File: config.mk
export PLATFORM = ihp-sg13g2
export DESIGN_NAME = sweep_sequencer
export DESIGN_NICKNAME = d
export VERILOG_FILES = /design/src/rtl/sweep_sequencer_pkg.sv /design/src/rtl/sweep_sequencer_sweep_timer.sv /design/src/rtl/sweep_sequencer.sv
export SDC_FILE = /design/constraint.sdc
export NUM_CORES = 1
export LEC_CHECK = 0
export BUFFER_PORTS_ARGS = -buffer_cell sg13g2_buf_1
export CAP_MARGIN = 20
export CORE_ASPECT_RATIO = 0.9
export CORE_MARGIN = 20
export CORE_UTILIZATION = 59
export CTS_BUF_LIST = sg13g2_buf_8
export CTS_CLUSTER_DIAMETER = 50
export DETAILED_ROUTE_END_ITERATION = 7
export PLACE_DENSITY = 0.83
export RECOVER_POWER = 50
export SETUP_SLACK_MARGIN = 0.2
export SLEW_MARGIN = 20
export SYNTH_ARGS = -nofsm -noshare
export SYNTH_HDL_FRONTEND = slang
export SYNTH_HIERARCHICAL = 1
export SYNTH_SLANG_ARGS = --single-unit
export TNS_END_PERCENT = 30
File: constraint.sdc
create_clock -name clk -period 2.5 [get_ports clk]
set_clock_uncertainty 0.15 [all_clocks]
set_input_delay 0.25 -clock clk [delete_from_list [all_inputs] [get_ports clk]]
set_output_delay 0.25 -clock clk [all_outputs]
set_load 0.03 [all_outputs]
File: src/rtl/sweep_sequencer_pkg.sv
// Shared types and widths for the antenna sweep sequencer.
package sweep_sequencer_pkg;
   localparam int ANGLE_W = 8;
   localparam int ADC_W   = 12;

   typedef enum logic [2:0] {
      ST_IDLE,
      ST_MOVE,
      ST_SAMPLE,
      ST_COMPARE,
      ST_NEXT,
      ST_PARK
   } state_t;

   typedef enum logic {
      AX_THETA,
      AX_PHI
   } axis_t;
endpackage

File: src/rtl/sweep_sequencer_sweep_timer.sv
// Down-counter shared by the servo settle wait and the ADC timeout.
module sweep_timer #(
   parameter int W = 16
) (
   input  logic         clk,
   input  logic         reset_n,
   input  logic         load,
   input  logic [W-1:0] load_val,
   input  logic         en,
   output logic         expired
);
   logic [W-1:0] cnt;

   always_ff @(posedge clk or negedge reset_n) begin
      if (!reset_n) begin
         cnt <= '0;
      end else if (load) begin
         cnt <= load_val;
      end else if (en && (cnt != '0)) begin
         cnt <= cnt - 1'b1;
      end
   end

   // Flags the last enabled cycle of a loaded count (load value N -> N enabled cycles).
   assign expired = en && (cnt <= W'(1));
endmodule

File: src/rtl/sweep_sequencer.sv
// Two-pass peak search: full theta sweep at phi=0, then phi sweep at the best theta.
module sweep_sequencer
   import sweep_sequencer_pkg::*;
#(
   parameter int THETA_MAX     = 179,
   parameter int PHI_MAX       = 90,
   parameter int SETTLE_CYCLES = 50000,
   parameter int ADC_TIMEOUT   = 1024
) (
   input  logic               clk,
   input  logic               reset_n,
   input  logic               start,
   input  logic               abort,
   input  logic [ADC_W-1:0]   adc_data,
   input  logic               adc_valid,
   output logic               adc_req,
   output logic [ANGLE_W-1:0] theta,
   output logic [ANGLE_W-1:0] phi,
   output logic [ADC_W-1:0]   best_v,
   output logic [ANGLE_W-1:0] best_theta,
   output logic [ANGLE_W-1:0] best_phi,
   output logic               busy,
   output logic               done,
   output logic               adc_err
);
   localparam int TMAX = (SETTLE_CYCLES > ADC_TIMEOUT) ? SETTLE_CYCLES : ADC_TIMEOUT;
   localparam int TW   = $clog2(TMAX + 1);

   state_t           state;
   axis_t            axis;
   logic [ADC_W-1:0] sample;
   logic             tmr_load;
   logic             tmr_en;
   logic [TW-1:0]    tmr_val;
   logic             tmr_expired;

   // Timer is reloaded in every non-counting state, so MOVE always starts from SETTLE_CYCLES.
   always_comb begin
      tmr_en   = (state == ST_MOVE) || (state == ST_SAMPLE);
      tmr_load = !tmr_en || ((state == ST_MOVE) && tmr_expired);
      tmr_val  = (state == ST_MOVE) ? TW'(ADC_TIMEOUT) : TW'(SETTLE_CYCLES);
   end

   sweep_timer #(.W(TW)) u_timer (
      .clk      (clk),
      .reset_n  (reset_n),
      .load     (tmr_load),
      .load_val (tmr_val),
      .en       (tmr_en),
      .expired  (tmr_expired)
   );

   always_ff @(posedge clk or negedge reset_n) begin
      if (!reset_n) begin
         state      <= ST_IDLE;
         axis       <= AX_THETA;
         sample     <= '0;
         adc_req    <= 1'b0;
         busy       <= 1'b0;
         done       <= 1'b0;
         adc_err    <= 1'b0;
         theta      <= '0;
         phi        <= '0;
         best_v     <= '0;
         best_theta <= '0;
         best_phi   <= '0;
      end else begin
         done <= 1'b0;
         if (abort && (state != ST_IDLE)) begin
            state   <= ST_IDLE;
            busy    <= 1'b0;
            adc_req <= 1'b0;
         end else begin
            case (state)
               ST_IDLE: begin
                  if (start && !abort) begin
                     theta      <= '0;
                     phi        <= '0;
                     best_v     <= '0;
                     best_theta <= '0;
                     best_phi   <= '0;
                     adc_err    <= 1'b0;
                     axis       <= AX_THETA;
                     busy       <= 1'b1;
                     state      <= ST_MOVE;
                  end
               end
               ST_MOVE: begin
                  if (tmr_expired) begin
                     adc_req <= 1'b1;
                     state   <= ST_SAMPLE;
                  end
               end
               ST_SAMPLE: begin
                  if (adc_valid) begin
                     sample  <= adc_data;
                     adc_req <= 1'b0;
                     state   <= ST_COMPARE;
                  end else if (tmr_expired) begin
                     sample  <= '0;
                     adc_err <= 1'b1;
                     adc_req <= 1'b0;
                     state   <= ST_COMPARE;
                  end
               end
               ST_COMPARE: begin
                  if (sample > best_v) begin
                     best_v     <= sample;
                     best_theta <= theta;
                     best_phi   <= phi;
                  end
                  state <= ST_NEXT;
               end
               ST_NEXT: begin
                  if (axis == AX_THETA) begin
                     if (theta < ANGLE_W'(THETA_MAX)) begin
                        theta <= theta + 1'b1;
                     end else begin
                        theta <= best_theta;
                        phi   <= '0;
                        axis  <= AX_PHI;
                     end
                     state <= ST_MOVE;
                  end else if (phi < ANGLE_W'(PHI_MAX)) begin
                     phi   <= phi + 1'b1;
                     state <= ST_MOVE;
                  end else begin
                     state <= ST_PARK;
                  end
               end
               ST_PARK: begin
                  theta <= best_theta;
                  phi   <= best_phi;
                  done  <= 1'b1;
                  busy  <= 1'b0;
                  state <= ST_IDLE;
               end
               default: state <= ST_IDLE;
            endcase
         end
      end
   end
endmodule

# After elaboration in Yosys (flattened, before gate mapping)

Cells that the tools add are included.

Reductions and logical operators: 29
Magnitude comparators: 4
Multiplexer cells: 44
Bitwise logic cells: 1
$add $sub $neg: 3
Equality and inequality tests: 15

Operators with widths:

| cell                                                  | count |
|---|---|
| 2-to-1 mux 8 bit                                      | 8 |
| 2-to-1 mux 12 bit                                     | 4 |
| 2-to-1 mux 16 bit                                     | 3 |
| one-hot mux 8 bit (3 select lines)                    | 2 |
| one-hot mux 8 bit (2 select lines)                    | 2 |
| one-hot mux 12 bit (2 select lines)                   | 1 |
| 2-to-1 mux 3 bit                                      | 7 |
| adder 8 x 1 -> 8 bit (second input constant)          | 2 |
| <= comparator 16 x 1 -> 1 bit (second input constant) | 1 |
| nonzero test 16 bit                                   | 1 |
| subtractor 16 x 1 -> 16 bit (second input constant)   | 1 |
| one-hot mux 3 bit (5 select lines)                    | 1 |
| > comparator 12 bit                                   | 1 |
| 2-to-1 mux 1 bit                                      | 12 |
| AND reduction 3 bit                                   | 4 |
| nonzero test 3 bit                                    | 4 |
| != test 2 bit (second input constant)                 | 5 |
| AND reduction 5 bit                                   | 2 |
| nonzero test 2 bit                                    | 5 |
| != test 3 bit (second input constant)                 | 3 |
| < comparator 8 x 7 -> 1 bit (second input constant)   | 1 |
| < comparator 8 bit (second input constant)            | 1 |
| one-hot mux 1 bit (2 select lines)                    | 4 |
| AND reduction 4 bit                                   | 2 |
| other kinds (11)                                      | 19 |

Logic and storage cells: 109
Output and inout bits: 48
Bits in registers: 80
Bits of input ports: 17

# Depth between registers and ports, before layout

Gate-level depths: netlist (run 1).

Depth in word-level cells: 7
Depth in mapped cells: 11
Mapped depth without buffers: 9

# Modules after synthesis

Netlist (run 1), hierarchy kept.

Modules (own cells, without submodules):

| module          | area each (um^2) | times used | sequential area each (um^2) | cells an instance |
|---|---|---|---|---|
| sweep_sequencer | 6538.1           | 1          | 3135.3                      | 399 |
| sweep_timer     | 1647.4           | 1          | 783.8                       | 101 |

# Least setup slack after synthesis (run 1)

OpenSTA, ideal clock, no wires.

Path kind: reg-to-reg
Start: reg state[0]
End: reg u_timer.cnt[0]
Cell stages (with the launch flop): 12
Data required time: 2.218 ns
Buffers on the path: 4
Clock period less this slack: 1.830 ns
Slack: 0.670 ns
Arrival: 1.548 ns
Setup time: 0.132 ns
Cells stage by stage: dfrbpq_1 > buf_8 > buf_1 > nand2b_1 > a21oi_1 > inv_1 > nor3_1 > o21ai_1 > nand2b_1 > buf_1 > buf_1 > a22oi_1

Word-level cells in the longest chain between the ends: 6
Elaborated cells on any way between the ends: 10
Classes of those cells: eq/ne (2); mux (1); reduce/logical (7)

RTL lines:

| item                                                                                | line                              | text |
|---|---|---|
| start, declared                                                                     | sweep_sequencer.sv:29             | `state_t state;` |
| start signal, assigned                                                              | sweep_sequencer.sv:55             | `state <= ST_IDLE;` |
| start signal, assigned                                                              | sweep_sequencer.sv:70             | `state <= ST_IDLE;` |
| start signal, assigned                                                              | sweep_sequencer.sv:85             | `state <= ST_MOVE;` |
| equality test 3 x 1 -> 1 bit / equality test 3 x 2 -> 1 bit (equally long branches) | sweep_sequencer.sv:39             | `tmr_en = (state == ST_MOVE) \|\| (state == ST_SAMPLE);` |
| logical OR 1 bit (*)                                                                | sweep_sequencer.sv:39             |  |
| net tmr_en                                                                          | sweep_sequencer.sv:33             | `logic tmr_en;` |
| logical AND 1 bit (*)                                                               | sweep_sequencer_sweep_timer.sv:25 | `assign expired = en && (cnt <= W'(1));` |
| net tmr_expired                                                                     | sweep_sequencer.sv:35             | `logic tmr_expired;` |
| logical AND 1 bit (*)                                                               | sweep_sequencer.sv:40             | `tmr_load = !tmr_en \|\| ((state == ST_MOVE) && tmr_expired);` |
| logical OR 1 bit (*)                                                                | sweep_sequencer.sv:40             |  |
| net tmr_load                                                                        | sweep_sequencer.sv:32             | `logic tmr_load;` |
| 2-to-1 mux 16 bit / nonzero test 2 bit (equally long branches)                      | -                                 |  |
| end signal, assigned                                                                | sweep_sequencer_sweep_timer.sv:18 | `cnt <= load_val;` |
| end signal, assigned                                                                | sweep_sequencer_sweep_timer.sv:20 | `cnt <= cnt - 1'b1;` |
| end, declared                                                                       | sweep_sequencer_sweep_timer.sv:12 | `logic [W-1:0] cnt;` |

The timed path passes the listed nets; every way through them passes the cells marked *.
A chain may end at the register's enable or synchronous reset.

# Final worst setup path (run 1)

Start: reg state[0]
End: reg u_timer.cnt[12]

Word-level cells in the longest chain between the ends: 6
Elaborated cells on any way between the ends: 10
Classes of those cells: eq/ne (2); mux (1); reduce/logical (7)

RTL lines:

| item                                                                                | line |
|---|---|
| equality test 3 x 1 -> 1 bit / equality test 3 x 2 -> 1 bit (equally long branches) | sweep_sequencer.sv:39 |
| logical OR 1 bit (*)                                                                | sweep_sequencer.sv:39 |
| net tmr_en                                                                          | sweep_sequencer.sv:33 |
| logical AND 1 bit                                                                   | sweep_sequencer_sweep_timer.sv:25 |
| logical AND 1 bit                                                                   | sweep_sequencer.sv:40 |
| logical OR 1 bit                                                                    | sweep_sequencer.sv:40 |
| 2-to-1 mux 16 bit / nonzero test 2 bit (equally long branches)                      | - |

Marked as above.

==> run_results.csv, run 1 <==
group,metric,value,unit
drt,dr.pass1.iters,4,
drt,final_antenna_net_count,0,
drt,wl_metal4,465,µm
hold_path,hp-class,"input port to register",
clock_tree,cts_tree,"done",
placement,hpwl,11940,µm
power,combPwrFrac,17.5,%
setup_path,crit_path_max_fanout,8,
setup_path,r2r_start,"state[0]",
setup_path,ff2ff_path_depth,8,
logic_synthesis,ys_seq_elements,80,
global_routing,grt_overflow_total,0,
placement,dp_cells,591,
power,p_leak,296.8,nW
power,power,3.492,mW
logic_synthesis,synth_simple_gate_area_share,21.66,%
logic_synthesis,ys_seq_area_share,47.88,%
logic_synthesis,synth_top_cell_area_share,47.88,%
clock_tree,htreeDepth,4,
setup_path,arrival,2010,ps
die,start_util,62.46,%
sta,hold_ws,52.62,ps
sta,worst_pin_slew,564.4,ps
setup_path,worstPathRequired,2450,ps
clock_tree,clk_path_buf_depth,2,
logic_synthesis,netlist_instances,500,
drt,route.metal3.wl,6776,µm
flow_run,drv_cap,0,
die,core_area,13110,µm²
clock_tree,clk_transition_reported_paths,30,ps
setup_path,crit_type,"register to register",
logic_synthesis,synth.area.mux_share,7.758,%
power,intPower,2.713,mW
sta,worst_slack,443.4,ps
global_routing,grt_max_degree,17,
logic_synthesis,synthFlopType,"dfrbpq_1",
sta,relSlewSlack,77.49,%
global_routing,antenna_found_initial,0,
hold_path,worstHoldPathCells,3,
logic_synthesis,ys_types,33,
drt,highest_layer,"Metal5",
die,taps,0,
setup_path,cp_slowest_stage_delay,340,ps
layout,finalNonFillerCells,611,
layout,fin_util,69.73,%
die,fp.dieH,151.8,µm
power,p_clk_share,23.3,%
logic_synthesis,synthXorXnorAreaFrac,2.128,%
layout,diodes,0,
placement,placed_cell_area,8718,µm²
sta,rsz0062_at_grt,"false",
drt,dr_total_vias,3911,
sta,tns,0,ps
setup_path,critPathLaunchType,"register",
setup_path,crit_chain,"buf_1 > nand2b_1 > a21oi_1 > nor2b_1 > nand4_1 > nor4_2 > mux2_1 > mux2_1",
layout,design_area,9139,µm²
drt,drc,0,
clock_tree,cts_resized,0,
drt,drt-initial-drc-count,304,
drt,routedWlPerCell,25.21,µm
sta,fin_crit_sh,82.26,%
die,fp-row-count,28,
setup_path,critPathCaptureType,"register",
die,die_x,164.2,µm
power,seq_power_share,59.3,%
setup_path,slowest_stage,"nand4_1",
setup_path,startpoint,"state[0]",
logic_synthesis,netlist_area,8187,µm²
clock_tree,cts_num_sinks,80,
global_routing,grtUsageTotal,8.440,%
clock_tree,cts_buffers,17,
layout,num-fill-cells,617,
logic_synthesis,synthTopCellsByCount,"dfrbpq_1, o21ai_1, nor2_1, inv_1, mux2_1",
placement,place_ws,313.3,ps
sta,setup_viol,0,
logic_synthesis,yosys-top-cells-area,"dfrbpq_1, mux2_1, o21ai_1",
power,ir_worst_vdd,6.843,mV
sta,slew_violations,0,
placement,portBuffers,64,
sta,fin_crit,2057,ps
layout,layout-drive-gt1-share,4.092,%
logic_synthesis,synth_top_cell_by_area,"dfrbpq_1",
sta,drv_fanout,1,
status,status,"finished with violations",
power,power.density,382.1,nW/µm²
drt,wl_metal2,8135,µm
global_routing,grt_pass1_vias,3878,
die,ios,65,
logic_synthesis,synth_compound_area_share,14.26,%
power,swShare,22.30,%
setup_path,cp_common_cell,"mux2_1",
clock_tree,clk_latency,220,ps
logic_synthesis,synth_warnings,4,
drt,routed_via_density,6.401,
drt,wl,15400,µm
layout,area_growth,11.64,%
logic_synthesis,synth_comb_area_leader,"simple AND/OR/NAND/NOR gates",
power,switchingPower,0.7787,mW
sta,finalHoldViolations,0,
global_routing,grt_pass1_wl,24590,µm
hold_path,hp-start,"adc_data[5]",
clock_tree,cts_root_buf,"buf_8",
layout,final_nets,630,
sta,clock.fmax,486.2,MHz
die,die-area,24910,µm²
logic_synthesis,synth.most_common_cell,"dfrbpq_1",
placement,gp_congestion,0.4839,
logic_synthesis,avgSynthCellArea,16.37,µm²
status,violations,"fanout limit",
[path summary, 6_finish.rpt]
path	endpoint	slack, ps
setup / recovery	u_timer/cnt[12]	440
hold / removal	sample[5]	50
setup reg to reg	u_timer/cnt[12]	440
hold reg to reg	adc_err	180
max in group asynchronous	best_v[5]	1220
min in group asynchronous	u_timer/cnt[3]	150
[metal layers]
layer | vias to the layer above | GRT usage, %
Metal2 | 1795 | 21.01
Metal4 | 3 | 0
Metal3 | 96 | 13.47
Metal1 | 2017 | -
Metal5 | - | 0
[worst max-delay path, delay by kind of cell, from the launching register on]
| kind | cells | cell delay, ps |
|---|---|---|
| AOI/OAI and AO/OA | 1 | 150 |
| buffers and inverters | 1 | 180 |
| DFF | 1 | 230 |
| muxes | 2 | 330 |
| and+or+nand+nor | 4 | 900 |
[cells in the final DEF, fill, tap and decap left out]
master    Yosys  layout
nor2_1       43      43
nand2b_1     16      16
nand4_1       4       4
a21oi_1      22      22
nor3_2        3       3
a221oi_1      6       6
nor4_2        2       2
buf_2         1       2
nand2_1      28      28
xor2_1        3       3
or3_1         4       4
nor3_1       22      22
nand3b_1      3       3
and4_1        4       4
and3_1        5       5
a21o_1       12      12
buf_1        13     104
dfrbpq_1     80      80
buf_8         3      17
nand3_1      11      11
a22oi_1      27      27
tielo         1       9
inv_1        41      41
mux2_1       35      35
or2_1         2       2
nor4_1        7       7
xnor2_1       9       9
o21ai_1      48      48
inv_2         1       1
and2_1       25      25
nor2b_1      16      16
[logic make-up (layout without fill, tap and decap cells)]
family / Yosys count / count (layout)
AO/OA/AOI/OAI: 115 / 115
XOR/XNOR: 12 / 12
buffers and inverters: 62 / 165
other: 1 / 9
multiplexers: 35 / 35
flip-flops: 80 / 80
AND/OR/NAND/NOR: 195 / 195
[flip-flops by register name (all words and copies together) (netlist names), 3 cells and up]
register     count
theta            8
sample          12
u_timer/cnt     16
best_v          12
best_theta       8
state            3
best_phi         8
phi              8
[power by group through the flow]
stage | clock [mW] | sequential (mW) | combinational (mW)
after CTS | 0.828 | 2.07 | 0.607
after global routing | 0.873 | 2.09 | 0.673
after global placement | 0 | 2.07 | 0.580
after detailed placement | 0 | 2.08 | 0.597
final | 0.813 | 2.07 | 0.610
after floorplan | 0 | 2.09 | 0.467
[repair_timing]
action | CTS | global route
setup buffers | 0 | 3
setup endpoints to repair | 0 | 24
hold buffers | 0 | 0
[area by class of cell]
type / instances / area [µm²] / area share [%]
clock buffer: 17 / 401.0 / 4.388
inverter: 42 / 230.4 / 2.521
multi-input combinational: 357 / 3750 / 41.04
sequential: 80 / 3919 / 42.88
tie: 9 / 65.32 / 0.7147
timing repair buffer: 106 / 772.9 / 8.457
Note: power is estimated with default switching activity, not from simulation.
==> run 2: changes to the inputs <==
==> constraint.sdc (replaced) <==
create_clock -name clk -period 2.2 [get_ports clk]
set_clock_uncertainty 0.15 [all_clocks]
set_input_delay 0.22 -clock clk [delete_from_list [all_inputs] [get_ports clk]]
set_output_delay 0.22 -clock clk [all_outputs]
set_load 0.03 [all_outputs]
==> run_results.csv, run 2 (synthesis results as in run 1) <==
group,metric,value,unit
power,combPwrFrac,17.5,%
clock_tree,clk_transition_reported_paths,30,ps
placement,hpwl,12200,µm
setup_path,ff2ff_path_depth,7,
sta,fin_crit_sh,83.87,%
status,status,"finished with violations",
drt,dr_total_vias,3983,
status,violations,"fanout limit",
setup_path,critical-path-top-delay-family,"simple AND/OR/NAND/NOR gates",
setup_path,slowest_stage,"nand4_1",
global_routing,grt_pass1_vias,3917,
drt,wl_metal4,662,µm
power,intPower,3.087,mW
setup_path,crit_type,"register to register",
power,seq_power_share,59.3,%
sta,rsz0062_at_grt,"true",
layout,num-fill-cells,612,
die,start_util,62.46,%
die,taps,0,
hold_path,hp-start,"adc_data[11]",
setup_path,arrival,1810,ps
layout,area_growth,11.88,%
sta,worst_pin_slew,397.2,ps
global_routing,antenna_found_initial,0,
hold_path,hold_path_end,"sample[11]",
setup_path,worstPathRequired,2160,ps
layout,layout-drive-gt1-share,4.426,%
power,switchingPower,0.8952,mW
sta,setup_viol,0,
power,swShare,22.48,%
sta,fin_crit,1845,ps
layout,largest_register_ffs,16,
sta,hold_ws,18.27,ps
setup_path,crit_chain,"nand2b_1 > a21oi_1 > nor2b_1 > nand4_1 > nor4_2 > mux2_1 > mux2_1",
power,power,3.982,mW
drt,route.metal3.wl,6580,µm
setup_path,crit_path_max_fanout,8,
global_routing,grt_max_degree,17,
layout,largestRegisters,"u_timer/cnt (16), best_v (12), sample (12)",
flow_run,drv_cap,0,
sta,slew_violations,0,
die,die-area,24910,µm²
power,ir_worst_vdd,4.810,mV
clock_tree,htreeDepth,4,
drt,wl_metal2,8352,µm
placement,gp_congestion,0.4837,
global_routing,grt_overflow_total,0,
die,fp.dieH,151.8,µm
setup_path,timing.rr.end,"u_timer/cnt[12]",
hold_path,hp-class,"input port to register",
clock_tree,cts_tree,"done",
layout,design_area,9159,µm²
setup_path,cp_common_cell,"mux2_1",
die,ios,65,
clock_tree,cts_buffers,17,
layout,fin_util,69.88,%
sta,drv_fanout,1,
die,die_x,164.2,µm
drt,wl,15620,µm
power,power.density,434.8,nW/µm²
clock_tree,clk_latency,230,ps
layout,diodes,0,
layout,final_nets,629,
layout,final_cell_mix,"buf_1, dfrbpq_1, o21ai_1, nor2_1, inv_1",
drt,routed_via_density,6.530,
power,p_clk_share,23.2,%
setup_path,r2r_start,"state[1]",
setup_path,cp_num_buf_inv,0,
layout,top_register,"u_timer/cnt",
sta,finalHoldViolations,0,
drt,drt-initial-drc-count,291,
global_routing,grt_pass1_wl,25410,µm
drt,routedWlPerCell,25.60,µm
clock_tree,cts_root_buf,"buf_8",
clock_tree,clk_path_buf_depth,2,
sta,relSlewSlack,84.16,%
layout,mostFrequentLayoutCell,"buf_1",
die,fp-row-count,28,
setup_path,critPathCaptureType,"register",
setup_path,r2r_slack,350,ps
clock_tree,holdBufCountCts,0,
sta,tns,0,ps
die,core_area,13110,µm²
setup_path,cp_slowest_stage_delay,340,ps
drt,dr.pass1.iters,5,
clock_tree,post-cts-setup-buffers,0,
hold_path,worstHoldPathCells,3,
global_routing,grtUsageTotal,8.661,%
sta,clock.fmax,542.0,MHz
placement,portBuffers,64,
setup_path,critPathLaunchType,"register",
power,p_leak,297.5,nW
clock_tree,cts_num_sinks,80,
drt,final_antenna_net_count,0,
placement,placed_cell_area,8738,µm²
drt,drc,0,
[run 2: worst max-delay path by stage]
stage,start,end,depth (start not counted),slack [ps]
after floorplan,state[0],u_timer/cnt[0],11,370
after global placement,u_timer/cnt[12],u_timer/cnt[8],8,370
after detailed placement,u_timer/cnt[10],u_timer/cnt[8],8,290
after CTS,u_timer/cnt[10],u_timer/cnt[8],8,280
after global routing,state[1],u_timer/cnt[10],7,170
final,state[1],u_timer/cnt[12],7,350
[run 2: per-layer routing]
metal | vias to the layer above | global-route usage, % | part of all wire [%]
Metal5 | - | 0 | 0.13
Metal3 | 131 | 12.72 | 42
Metal1 | 2023 | - | -
Metal2 | 1825 | 22.82 | 53
Metal4 | 4 | 0.1243 | 4.2
[run 2: metrics by stage]
step                setup slack, ps  instances
floorplan                     369.9        508
global placement              371.7        593
detailed placement            289.2        593
CTS                           282.2        610
global route                  166.5        610
finish                        354.9        610
[run 2: area by class of cell]
class | count | area [µm²] | area share (%)
flip-flops and latches | 80 | 3919 | 42.79
tie cells | 9 | 65.32 | 0.7132
clock buffers | 17 | 401.0 | 4.378
repair buffers | 105 | 771.1 | 8.419
inverters | 42 | 230.4 | 2.516
multi-input cells | 357 | 3772 | 41.18
[run 2: power by group through the flow]
stage / combinational (mW) / sequential [mW] / clock (mW)
2_1_floorplan: 0.531 / 2.37 / 0
3_3_place_gp: 0.665 / 2.36 / 0
3_5_place_dp: 0.690 / 2.37 / 0
4_1_cts: 0.694 / 2.35 / 0.931
5_1_grt: 0.771 / 2.38 / 0.982
6_report: 0.699 / 2.36 / 0.922
[run 2: tightest hold or removal path, cell delays in order]
cell     delay, ps
buf_1           50
a22oi_1         60
inv_1           30
[run 2: what timing repair did]
| item | CTS | global route |
|---|---|---|
| setup endpoints to repair | 0 | 15 |
| resized for setup | 0 | 2 |
| hold endpoints to repair | 0 | 0 |
==> run 3: changes to the inputs <==
==> constraint.sdc (replaced) <==
create_clock -name clk -period 1.7 [get_ports clk]
set_clock_uncertainty 0.15 [all_clocks]
set_input_delay 0.17 -clock clk [delete_from_list [all_inputs] [get_ports clk]]
set_output_delay 0.17 -clock clk [all_outputs]
set_load 0.03 [all_outputs]
==> run_results.csv, run 3 (synthesis results as in run 1) <==
group,metric,value,unit
die,start_util,62.46,%
setup_path,critPathCapture,"best_v[1]",
die,core_area,13110,µm²
setup_path,slowest_stage,"a221oi_1",
clock_tree,clk_latency,230,ps
global_routing,grtUsageTotal,9.306,%
layout,top_register,"u_timer/cnt",
sta,setup_viol,14,
clock_tree,htreeDepth,4,
die,ios,65,
drt,dr.pass1.iters,4,
global_routing,antenna_found_initial,0,
setup_path,timing.rr.end,"best_v[1]",
setup_path,r2r_start,"best_v[10]",
sta,worst_slack,-11.82,ps
setup_path,arrival,1670,ps
sta,fin_crit,1712,ps
layout,largest_register_ffs,16,
layout,register_area,3941,µm²
setup_path,worstPathRequired,1660,ps
setup_path,crit_chain,"a221oi_1 > a221oi_1 > and3_1 > a221oi_1 > buf_8 > buf_8 > mux2_1",
drt,dr_total_vias,4353,
sta,fin_crit_sh,100.7,%
layout,final_nets,685,
placement,portBuffers,64,
setup_path,critPathLaunchType,"register",
sta,clock.fmax,584.2,MHz
drt,routed_via_density,6.536,
sta,drv_fanout,1,
drt,drt-initial-drc-count,455,
die,die_x,164.2,µm
placement,hpwl,12400,µm
clock_tree,cts_num_sinks,80,
layout,diodes,0,
layout,design_area,10040,µm²
clock_tree,cts_root_buf,"buf_8",
status,violations,"fanout limit, setup timing",
setup_path,crit_type,"register to register",
sta,hold_ws,123.6,ps
global_routing,grt_max_degree,17,
setup_path,critPathCaptureType,"register",
status,status,"finished with violations",
sta,rsz0062_at_grt,"true",
layout,area_growth,22.58,%
power,power,5.473,mW
sta,relSlewSlack,85.29,%
drt,wl,17830,µm
die,fp.dieH,151.8,µm
layout,largestRegisters,"u_timer/cnt (16), best_v (12), sample (12)",
clock_tree,cts_buffers,17,
clock_tree,clk_transition_reported_paths,30,ps
power,ir_worst_vdd,6.655,mV
global_routing,grt_overflow_total,0,
sta,finalHoldViolations,0,
setup_path,startpoint,"best_v[10]",
clock_tree,cts_tree,"done",
layout,multiInputGateArea,3845,µm²
hold_path,hp-class,"input port to register",
global_routing,grt_pass1_wl,26990,µm
drt,routedWlPerCell,26.76,µm
placement,gp_congestion,0.4852,
flow_run,drv_cap,0,
die,taps,0,
sta,worst_pin_slew,368.8,ps
layout,final_cell_mix,"buf_1, dfrbpq_1, o21ai_1, nor2_1, inv_1",
power,power.density,545.4,nW/µm²
setup_path,cp_slowest_stage_delay,260,ps
setup_path,r2r_slack,-10,ps
clock_tree,clk_path_buf_depth,2,
setup_path,ff2ff_path_depth,7,
die,fp-row-count,28,
layout,layout-drive-gt1-share,10.06,%
setup_path,cp_common_cell,"a221oi_1",
power,p_leak,263.9,nW
sta,slew_violations,0,
layout,mostFrequentLayoutCell,"buf_1",
drt,drc,0,
placement,place_ws,14.08,ps
die,die-area,24910,µm²
setup_path,crit_path_max_fanout,5,
layout,num-fill-cells,536,
placement,placed_cell_area,9010,µm²
global_routing,grt_pass1_vias,4136,
drt,final_antenna_net_count,0,
## run 3: cell count changes in the layout (fill, tap and decap cells not counted), sizes merged
cell,delta
buf,+44
dlygate4sd3,+12
## run 3: report_power, final
| part | total [mW] | internal (mW) | switching, mW |
|---|---|---|---|
| sequential | 3.08 | 2.91 | 0.173 |
| combinational | 1.18 | 0.580 | 0.605 |
| clock | 1.21 | 0.727 | 0.482 |
| total | 5.47 | 4.21 | 1.26 |
## run 3: worst min path at each step
stage	cells after the start	slack (ps)	from	to
floorplan	1	80	abort	done
global placement	2	160	adc_err	adc_err
detailed placement	2	160	adc_err	adc_err
CTS	4	90	adc_valid	adc_err
global route	1	120	reset_n	phi[3]
finish	4	120	adc_valid	adc_err
## run 3: worst max-delay path, delay by kind of cell, from the launching register on
kind,cells,cell delay (ps)
flip-flops,1,220
buffers and inverters,2,260
AND/OR/NAND/NOR,1,130
AO/OA/AOI/OAI,3,680
multiplexers,1,150
## run 3: area by class of cell
cell class | count | area share, %
tie cells | 9 | 0.6509
clock buffers | 17 | 3.996
repair buffers | 161 | 15.44
flip-flops and latches | 80 | 39.27
multi-input cells | 357 | 38.31
inverters | 42 | 2.332
## run 3: per-stage QoR
stage	util, %	std cells	TNS (ps)
CTS	75.22	657	0
floorplan	-	508	0
finish	76.56	666	-93.03
global placement	68.69	618	0
global route	76.56	666	-2837
detailed placement	68.74	619	0
## run 3: what timing repair did
item,CTS,global route
setup buffers,9,9
resized for setup,30,23
hold buffers,12,0
setup endpoints to repair,67,75
endpoints found under the hold margin,12,0
pin swaps,10,7
## run 3: routing by layer
| metal | track usage [%] | up-vias | wire, µm |
|---|---|---|---|
| Metal2 | 24.10 | 1979 | 9231 |
| Metal3 | 13.90 | 238 | 7252 |
| Metal4 | 0.2664 | 2 | 1332 |
| Metal1 | - | 2134 | - |
| Metal5 | 0 | - | 8 |
